### src/rtl/mem_access_ctrl.sv
// mem_access_ctrl: one-at-a-time load/store controller for a 256x8 RAM.
// Define MAC_TIMEOUT_EN to abort a WAIT after TIMEOUT_CYCLES without moc.
module mem_access_ctrl #(
  parameter int unsigned TIMEOUT_CYCLES = 16
) (
  input  logic        clk,
  input  logic        reset,
  input  logic        req_valid,
  output logic        req_ready,
  input  logic        req_rw,
  input  logic [7:0]  req_addr,
  input  logic [31:0] req_wdata,
  input  logic [1:0]  req_size,
  input  logic        req_signed,
  output logic        done,
  output logic        err,
  output logic [31:0] rdata,
  output logic        mfa,
  output logic        ram_rw,
  output logic [7:0]  ram_addr,
  output logic [31:0] ram_din,
  output logic [1:0]  ram_size,
  input  logic        moc,
  input  logic [31:0] ram_dout
);

  typedef enum logic [2:0] {
    IDLE,
    ISSUE,
    WAIT,
    DONE,
    ERR
  } state_e;

  localparam logic [1:0] SZ_B = 2'b00;
  localparam logic [1:0] SZ_H = 2'b01;
  localparam logic [1:0] SZ_W = 2'b10;
  localparam logic [7:0] TO_LAST = 8'(TIMEOUT_CYCLES - 1);

  state_e      state_q, state_d;
  logic        rw_q, rw_d;
  logic        sgn_q, sgn_d;
  logic [7:0]  addr_q, addr_d;
  logic [31:0] wdata_q, wdata_d;
  logic [1:0]  size_q, size_d;
  logic        ready_q, ready_d;
  logic        done_q, done_d;
  logic        err_q, err_d;
  logic        mfa_q, mfa_d;
  logic        ram_rw_q, ram_rw_d;
  logic [31:0] rdata_q, rdata_d;

  logic        legal;
  logic        expired;
  logic [31:0] load_ext;

  always_comb begin
    unique case (req_size)
      SZ_B:    legal = 1'b1;
      SZ_H:    legal = ~req_addr[0];
      SZ_W:    legal = (req_addr[1:0] == 2'b00);
      default: legal = 1'b0;
    endcase
  end

  always_comb begin
    unique case (size_q)
      SZ_B:    load_ext = {{24{sgn_q & ram_dout[7]}},
                           ram_dout[7:0]};
      SZ_H:    load_ext = {{16{sgn_q & ram_dout[15]}},
                           ram_dout[15:0]};
      default: load_ext = ram_dout;
    endcase
  end

`ifdef MAC_TIMEOUT_EN
  logic [7:0] cnt_q, cnt_d;

  // Held at zero outside WAIT, so every WAIT entry starts a fresh count.
  always_comb begin
    cnt_d = cnt_q;
    if (state_q != WAIT) begin
      cnt_d = '0;
    end else if (!moc) begin
      cnt_d = cnt_q + 8'd1;
    end
  end

  always_ff @(posedge clk) begin
    if (reset) begin
      cnt_q <= '0;
    end else begin
      cnt_q <= cnt_d;
    end
  end

  assign expired = (cnt_q == TO_LAST);
`else
  logic unused_timeout;

  assign unused_timeout = ^TO_LAST;
  assign expired = 1'b0;
`endif

  always_comb begin
    state_d = state_q;
    rw_d    = rw_q;
    sgn_d   = sgn_q;
    addr_d  = addr_q;
    wdata_d = wdata_q;
    size_d  = size_q;
    rdata_d = rdata_q;
    unique case (state_q)
      IDLE: begin
        if (req_valid) begin
          rw_d    = req_rw;
          sgn_d   = req_signed;
          addr_d  = req_addr;
          wdata_d = req_wdata;
          size_d  = req_size;
          state_d = legal ? ISSUE : ERR;
        end
      end
      ISSUE: state_d = WAIT;
      WAIT: begin
        if (moc) begin
          state_d = DONE;
          if (rw_q) begin
            rdata_d = load_ext;
          end
        end else if (expired) begin
          state_d = ERR;
        end
      end
      DONE:    state_d = IDLE;
      ERR:     state_d = IDLE;
      default: state_d = IDLE;
    endcase
    // Outputs are registered from the next state.
    ready_d  = (state_d == IDLE);
    mfa_d    = (state_d == ISSUE) || (state_d == WAIT);
    ram_rw_d = mfa_d ? rw_d : 1'b1;
    done_d   = (state_d == DONE) || (state_d == ERR);
    err_d    = (state_d == ERR);
  end

  always_ff @(posedge clk) begin
    if (reset) begin
      state_q  <= IDLE;
      rw_q     <= 1'b1;
      sgn_q    <= 1'b0;
      addr_q   <= '0;
      wdata_q  <= '0;
      size_q   <= '0;
      ready_q  <= 1'b1;
      done_q   <= 1'b0;
      err_q    <= 1'b0;
      mfa_q    <= 1'b0;
      ram_rw_q <= 1'b1;
      rdata_q  <= '0;
    end else begin
      state_q  <= state_d;
      rw_q     <= rw_d;
      sgn_q    <= sgn_d;
      addr_q   <= addr_d;
      wdata_q  <= wdata_d;
      size_q   <= size_d;
      ready_q  <= ready_d;
      done_q   <= done_d;
      err_q    <= err_d;
      mfa_q    <= mfa_d;
      ram_rw_q <= ram_rw_d;
      rdata_q  <= rdata_d;
    end
  end

  assign req_ready = ready_q;
  assign done      = done_q;
  assign err       = err_q;
  assign rdata     = rdata_q;
  assign mfa       = mfa_q;
  assign ram_rw    = ram_rw_q;
  assign ram_addr  = addr_q;
  assign ram_din   = wdata_q;
  assign ram_size  = size_q;

endmodule
### config.mk
export PLATFORM = asap7
export DESIGN_NAME = mem_access_ctrl
export DESIGN_NICKNAME = d
export VERILOG_FILES = /design/src/rtl/mem_access_ctrl.sv
export SDC_FILE = /design/constraint.sdc
export NUM_CORES = 1
export LEC_CHECK = 0
export ABC_AREA = 1
export BUFFER_PORTS_ARGS = -buffer_cell BUFx2_ASAP7_75t_R
export CAP_MARGIN = 20
export CORE_MARGIN = 0.5
export CORE_UTILIZATION = 56
export CORNER = TC
export CTS_CLUSTER_DIAMETER = 8
export DETAILED_ROUTE_END_ITERATION = 8
export GPL_ROUTABILITY_DRIVEN = 0
export GPL_TIMING_DRIVEN = 0
export PLACE_DENSITY_LB_ADDON = 0.2
export REMOVE_ABC_BUFFERS = 1
export SYNTH_ARGS = -nofsm -noshare
export SYNTH_HDL_FRONTEND = slang
export SYNTH_SLANG_ARGS = --single-unit
### constraint.sdc
# times in ps, capacitances in fF
create_clock -name clk -period 410 [get_ports clk]
set_input_delay 61.5 -clock clk [delete_from_list [all_inputs] [get_ports clk]]
set_output_delay 61.5 -clock clk [all_outputs]
set_load 0.5 [all_outputs]
==> results of run 1 <==
## layout make-up
type,instances,area (um^2)
Fill cell,566,29.06
Timing Repair Buffer,166,13.33
Clock buffer,14,1.604
Inverter,104,4.695
Multi-Input combinational cell,247,26.38
Sequential cell,83,24.20
Tap cell,74,2.158
## registers in the layout, summed over array words and instances (netlist names)
signal and flops:
ram_din 32, rdata 32, ram_addr 8, state_q 3
ram_size 2, done 1, mfa 1, ram_rw 1
req_ready 1, rw_q 1, sgn_q 1
## cells by family (layout without fill, tap and decap cells)
kind of cell           count (synthesis)  in the layout  synth area share
flip-flops                            83             83            0.4137
AND/OR/NAND/NOR                       97             97            0.1742
buffers and inverters                132            284            0.1356
AO/OA/AOI/OAI                        150            150            0.2766
## power by group
| part | switching [W] | total (W) | internal, W | leakage (nW) |
|---|---|---|---|---|
| Sequential | 0.00000972 | 0.000274 | 0.000264 | 18.6 |
| Clock | 0.0000782 | 0.000146 | 0.0000675 | 1.98 |
| Combinational | 0.0000684 | 0.000140 | 0.0000717 | 46.6 |
| Total | 0.000156 | 0.000560 | 0.000403 | 67.2 |
## cell usage in the layout, fill, tap and decap left out, drive strengths merged
cell      n
BUF     180
INV     104
OA21     86
DFFHQN   83
NOR2     76
OAI21    58
NAND2    15
AOI21     4
AND2      2
NOR3      2
AO21      2
NAND3     2
## how the worst max path moves through the flow
stage          cells after the start           to   startpoint  slack, ps
6_report                           6    rdata[27]  ram_size[1]         45
3_3_place_gp                       4  ram_din[15]   state_q[2]       -127
2_1_floorplan                      4  ram_addr[0]   state_q[2]        -35
5_1_grt                            6    rdata[23]  ram_size[1]         31
3_5_place_dp                       6    rdata[23]  ram_size[1]         46
4_1_cts                            6    rdata[23]  ram_size[1]         43
## worst reg2reg max path: cells and delay by family, from the launching register on
| family | cells | stage delay [ps] |
|---|---|---|
| flip-flops | 1 | 165 |
| AO/OA/AOI/OAI | 2 | 113 |
| AND/OR/NAND/NOR | 3 | 51 |
| buffers and inverters | 1 | 22 |
## per-stage QoR
| stage | area [um^2] | hold slack [ps] | total power, W | setup slack (ps) | setup TNS (ps) |
|---|---|---|---|---|---|
| 6_report | 72.36 | 11.12 | 0.0005599 | 45.06 | 0 |
| 5_1_grt | 72.36 | 3.780 | 0.0005770 | 31.37 | 0 |
| 4_1_cts | 72.36 | 7.331 | 0.0005621 | 42.81 | 0 |
| 3_5_place_dp | 70.76 | 67.11 | 0.0004257 | 45.86 | 0 |
| 3_3_place_gp | 68.92 | 67.49 | 0.0004202 | -127.4 | -5516 |
| 2_1_floorplan | 55.24 | 56.21 | 0.0003776 | -34.85 | -1525 |
## per-layer routing
layer | wire length [um] | global-route usage | share of wire
M7 | 0 | 0 | 0
M6 | 0 | 0 | 0
M5 | 49 | 0.03745 | 0.047
M4 | 140 | 0.06082 | 0.13
M3 | 486 | 0.2089 | 0.46
M2 | 371 | 0.2202 | 0.35
==> flow_summary.yaml, run 1 <==
synth:
  ys_seq_elements: 83
  synth_ff_type: "DFFHQNx1"
  yosys-top-cells-count: "INVx1 (102), OA21x2 (86), DFFHQNx1 (83)"
  ys_types: 23
  synth_area_leaders: "DFFHQNx1 (41%), OA21x2 (15%), OAI21x1 (12%)"
  yosysWarningCount: 1
  syn_area_um2: 58.51
  yosys.area.top_type_share: 0.4137
  synth.avg_cell_area_um2: 0.1266
  yosysSeqAreaShare: 0.4137
  synth_most_common_cell: "INVx1"
  yosys.area.top_type: "DFFHQNx1"
  syn_inst: 462
  synthArstFlopShare: 0
floorplanning:
  rows: 37
  chipWidth_um: 11.22
  core_um2: 101.4
  die_area_um2: 125.9
  io_pins: 159
  fp.dieH_um: 11.22
  initial_core_util: 0.5769
global_routing:
  track_usage: 0.1073
  grt_pass1_wl_um: 1768
  grt_max_degree: 37
  grt-ovfl-total: 0
  grt_pass1_vias: 4295
clocking:
  cts_setup_buffers: 0
  postCtsResizedCells: 0
  cts_max_path_buffers: 2
  insertion_delay_ps: 65
  cts_num_sinks: 83
  htreeDepth: 3
  cts_root_buf: "BUFx2"
  clk_pin_slew_worst_paths_ps: 39
  cts_buffers: 9
  cts_tree: "done"
  postCtsHoldBufs: 0
detailed_routing:
  via_count: 4095
  drtPass1Iterations: 4
  route.detailed.drc: 0
  drt-total-wl_um: 1048
  drt-vias-per-instance: 5.952
  final_antenna_net_count: 0
  drt_iter0_drc: 70
  wl_per_cell_um: 1.523
setup_path:
  cp_slowest_cell: "DFFHQNx1"
  critPathCaptureType: "flip-flop"
  arrival_ps: 415
  cp_top_family: "flip-flops"
  path_cells: "INVx8 > NOR2x2 > OAI21x1 > OAI21x1 > NOR2x2 > NOR2x2"
  slowest_delay_ps: 165
  startpoint_type: "flip-flop"
  reg2reg_slack_ps: 45
  r2r.worst_path.cells: 6
  reg2reg_from: "ram_size[1]"
  cp_max_fo: 18
  reg2reg_to: "rdata[27]"
  crit_top_cell: "NOR2x2"
  worst-path-buf-inv: 1
  cp.required_ps: 460
  criticalPathCategory: "flip-flop to flip-flop"
sta:
  rsz0062_at_grt: "false"
  max_freq_mhz: 2740
  fin_crit_sh: 0.8901
  finClkSkew_ps: 6.242
  setup_violations: 0
  finalHoldViolations: 0
  slew_headroom: 0.2029
  slew_viol_final: 0
  tightest_slew_ps: 255.1
  min_period_ps: 364.9
power_and_ir_drop:
  leakagePower_nw: 67.17
  ir_drop_mv: 2.717
  p_per_area_nw_per_um2: 7738
layout:
  post-route-util: 0.7135
  n_antenna_cell: 0
  syn_to_final_growth_pct: 23.67
  drive_above_1_share: 0.4788
  fin_cells: 688
  final_nets: 691
placement:
  port_buffers: 158
  dpl.cell_count: 674
  hpwl_um: 806.5
status:
  outcome: "completed"
hold_path:
  hold_depth: 3
  hp-start: "ram_dout[0]"
  hold_end: "rdata[0]"
  hold_path_class: "primary input to flip-flop"
flow_run:
  max-cap-violations: 0
No activity file was read; power rests on OpenSTA's default activity.
==> run 2, diff against run 1 <==
Settings changed: CORE_UTILIZATION 56 to 50.
==> run 2 against run 1 <==
  * Power increased by 8.5%
  * Flip-flop and latch count unchanged
  * Register-to-register slack improved by 4 ps
  * Clock-buffer cell count decreased by 1
  * Die area increased by 11%
  * Sequential power about the same
==> flow_summary.yaml, run 2 (synthesis results as in run 1) <==
status:
  outcome: "completed"
power_and_ir_drop:
  p_per_area_nw_per_um2: 8304
  ir_drop_mv: 3.968
  total_power_w: 0.0006077
  leakagePower_nw: 68.31
placement:
  place_ws_ps: 50.29
  hpwl_um: 773.3
  port_buffers: 158
  dpl.cell_count: 678
detailed_routing:
  drtPass1Iterations: 3
  drt-vias-per-instance: 5.749
  route.detailed.drc: 0
  drt-total-wl_um: 1036
  wl_per_cell_um: 1.493
  via_count: 3990
  drt_iter0_drc: 70
  final_antenna_net_count: 0
sta:
  max_freq_mhz: 2772
  layout_setup_ws_ps: 49.24
  finClkSkew_ps: 3.712
  rsz0062_at_grt: "false"
  setup_violations: 0
  min_period_ps: 360.8
  fin_crit_sh: 0.8799
  hold_ws_ps: 17.11
  slew_headroom: 0.1918
  finalHoldViolations: 0
  tns_ps: 0
  tightest_slew_ps: 258.6
  slew_viol_final: 0
layout:
  seqCellArea_um2: 24.20
  syn_to_final_growth_pct: 25.07
  n_antenna_cell: 0
  final.fill_count: 650
  drive_above_1_share: 0.4805
  final_nets: 691
  fin_cells: 694
  multi_input_area_um2: 26.38
  final_cell_mix: "BUFx2 (158), INVx1 (101), OA21x2 (86), DFFHQNx1 (83), OAI21x1 (58)"
  layout_commonest_cell: "BUFx2"
floorplanning:
  rows: 39
  initial_core_util: 0.5171
  chipWidth_um: 11.82
  die_area_um2: 139.6
  core_um2: 113.2
  io_pins: 159
  fp.dieH_um: 11.82
clocking:
  cts_setup_buffers: 0
  postCtsResizedCells: 0
  cts_root_buf: "BUFx4"
  cts_max_path_buffers: 2
  cts_buffers: 9
  cts_tree: "done"
  cts_num_sinks: 83
  clk_pin_slew_worst_paths_ps: 26
  postCtsHoldBufs: 0
  insertion_delay_ps: 64
  htreeDepth: 3
setup_path:
  cp_max_fo: 18
  critPathCaptureType: "flip-flop"
  cp_top_family: "flip-flops"
  cp.required_ps: 462
  crit_top_cell: "NOR2x2"
  criticalPathCategory: "flip-flop to flip-flop"
  arrival_ps: 412
  path_cells: "INVx8 > NOR2x2 > OAI21x1 > OAI21x1 > NOR2x2 > NOR2x2"
  slowest_delay_ps: 165
  worst-path-buf-inv: 1
  startpoint_type: "flip-flop"
  cp_slowest_cell: "DFFHQNx1"
global_routing:
  grt_pass1_wl_um: 1717
  grt_pass1_vias: 4071
  track_usage: 0.09511
  grt_max_degree: 36
  grt-ovfl-total: 0
flow_run:
  max-cap-violations: 0
hold_path:
  hold_path_class: "primary input to flip-flop"
==> run 2: changes by cell type in the layout (fill, tap and decap cells not counted), sizes merged <==
cell / before / now
INV: 104 / 107
BUF: 180 / 179
==> run 2: layout make-up <==
type                            instances  share of cell area
Tap cell                               78             0.03108
Multi-Input combinational cell        247              0.3604
Timing Repair Buffer                  166              0.1813
Clock inverter                          3            0.003387
Inverter                              104             0.06416
Sequential cell                        83              0.3307
Clock buffer                           13             0.02889
==> run 2: worst register-to-register path: cells and delay by family (launching register included) <==
family	cells	stage delay, ps
DFF	1	165
AOI/OAI and AO/OA	2	112
and+or+nand+nor	3	50
buffers and inverters	1	22
==> run 2: worst paths after layout <==
check | endpoint | slack [ps] | from | depth (start not counted)
min reg2reg | rdata[17] | 66 | rdata[17] | 3
min | rdata[2] | 17 | ram_dout[2] | 3
max reg2reg | rdata[25] | 49 | ram_size[1] | 6
max | rdata[25] | 49 | ram_size[1] | 6
==> run 2: per-stage QoR <==
step | instance area [um^2] | utilization
CTS | 73.18 | 0.6467
finish | 73.18 | 0.6467
global route | 73.18 | 0.6467
floorplan | 55.24 | -
detailed placement | 70.82 | 0.6258
global placement | 69.04 | 0.6101
==> run 2: layer usage <==
layer  track usage  wire [um]  up-vias
M2          0.2140        409     1971
M6               0          0        0
M7               0          0        -
M1               -          -     1708
M5         0.03786         49        0
M4         0.04543        129       77
M3          0.1745        447      234
==> run 2: report_power, final <==
part	switching (W)	internal, W	leakage, nW
sequential	0.00000977	0.000265	18.6
clock	0.0000877	0.000106	3.23
combinational	0.0000678	0.0000713	46.5
total	0.000165	0.000442	68.3
==> run 3, diff against run 2 <==
Settings changed: CORE_UTILIZATION 50 to 47.
==> run 3 against run 2 <==
  * Register-to-register slack about the same
  * First-iteration DRC count decreased by 17%
  * Wire length increased by 0.29%
  * Die area increased by 5.8%
  * Clock skew increased by 0.076 ps
  * Clock power decreased by 11%
  * Cell count increased by 0.58%
  * Worst setup slack improved by 0.63 ps
  * Core utilization decreased by 5.0 points
==> flow_summary.yaml, run 3 (synthesis results as in run 1) <==
sta:
  setup_violations: 0
  finalHoldViolations: 0
  max_freq_mhz: 2777
  finClkSkew_ps: 3.788
  slew_headroom: 0.1946
  slew_viol_final: 0
  tightest_slew_ps: 257.7
  layout_setup_ws_ps: 49.88
  fin_crit_sh: 0.8783
  rsz0062_at_grt: "false"
  min_period_ps: 360.1
setup_path:
  startpoint_type: "flip-flop"
  cp.required_ps: 462
  critPathCaptureType: "flip-flop"
  criticalPathCategory: "flip-flop to flip-flop"
  cp_max_fo: 18
  arrival_ps: 412
global_routing:
  grt-ovfl-total: 0
  track_usage: 0.09033
  grt_pass1_wl_um: 1749
  grt_pass1_vias: 4128
  grt_max_degree: 33
floorplanning:
  core_um2: 122.5
  io_pins: 159
  fp.dieH_um: 12.16
  initial_core_util: 0.4775
  rows: 41
  die_area_um2: 147.8
  chipWidth_um: 12.16
clocking:
  clk_pin_slew_worst_paths_ps: 26
  htreeDepth: 3
  cts_buffers: 9
  cts_num_sinks: 83
  cts_setup_buffers: 0
  insertion_delay_ps: 64
  postCtsResizedCells: 0
  postCtsHoldBufs: 0
  cts_max_path_buffers: 2
  cts_tree: "done"
  cts_root_buf: "BUFx4"
status:
  outcome: "completed"
power_and_ir_drop:
  leakagePower_nw: 68.34
  p_per_area_nw_per_um2: 8015
  ir_drop_mv: 6.416
detailed_routing:
  drt_iter0_drc: 58
  drt-vias-per-instance: 5.755
  wl_m4_um: 123
  drtPass1Iterations: 2
  wl_m3_um: 453
  wl_per_cell_um: 1.489
  via_count: 4017
  wirelength_m2_um: 411
  route.detailed.drc: 0
  drt-total-wl_um: 1039
  highest_layer: "M5"
  final_antenna_net_count: 0
placement:
  place_ws_ps: 46.98
  hpwl_um: 779
  port_buffers: 158
layout:
  syn_to_final_growth_pct: 25.04
  final_nets: 692
  post-route-util: 0.5970
  final_cell_mix: "BUFx2 (158), INVx1 (101), OA21x2 (86), DFFHQNx1 (83), OAI21x1 (58)"
  n_antenna_cell: 0
  layout_commonest_cell: "BUFx2"
  drive_above_1_share: 0.4805
hold_path:
  hold_path_class: "primary input to flip-flop"
flow_run:
  max-cap-violations: 0
[run 3: changes by cell type in the layout (fill, tap and decap cells not counted)]
cell and delta:
BUFx10 +2, BUFx24 -1, INVx5 -1
[run 3: path summary, 6_finish.rpt]
check | slack [ps] | startpoint | cells past startpoint | endpoint
setup / recovery | 50 | ram_size[1] | 6 | rdata[27]
hold / removal | 17 | req_wdata[23] | 2 | ram_din[23]
setup reg to reg | 50 | ram_size[1] | 6 | rdata[27]
hold reg to reg | 67 | rdata[18] | 3 | rdata[18]
[run 3: per-stage QoR]
stage	cells	setup TNS, ps	hold WS [ps]	cell area, um^2	power [W]
after CTS	698	0	14.61	73.16	0.0005917
after floorplan	434	-1525	56.21	55.24	0.0003776
after global placement	674	-5689	67.38	69.15	0.0004209
after global routing	698	0	11.60	73.16	0.0006062
final	698	0	17.27	73.16	0.0005864
after detailed placement	683	0	67.63	71.14	0.0004253
[run 3: final cells by class]
class | count | area (um^2)
Timing Repair Buffer | 167 | 13.47
Multi-Input combinational cell | 247 | 26.38
Clock buffer | 13 | 1.881
Inverter | 104 | 4.695
Fill cell | 697 | 49.38
Tap cell | 82 | 2.391
Sequential cell | 83 | 24.20
Clock inverter | 2 | 0.1458
[run 3: power by group]
part / total [W] / switching, W / internal, W
logic: 0.000139 / 0.0000678 / 0.0000716
clock network: 0.000172 / 0.0000817 / 0.0000905
registers: 0.000275 / 0.00000979 / 0.000265
total: 0.000586 / 0.000159 / 0.000427
[run 3: per-layer routing]
layer / track usage / vias to the layer above
M3: 0.1629 / 236
M4: 0.05007 / 79
M2: 0.1959 / 1993
M6: 0 / 0
M7: 0 / -
M5: 0.04052 / 0
M1: - / 1709
[run 3: worst max-delay path, stage by stage (launching register included)]
cell and delay, ps:
DFFHQNx1 163, INVx8 21, NOR2x2 15, OAI21x1 72
OAI21x1 35, NOR2x2 20, NOR2x2 15
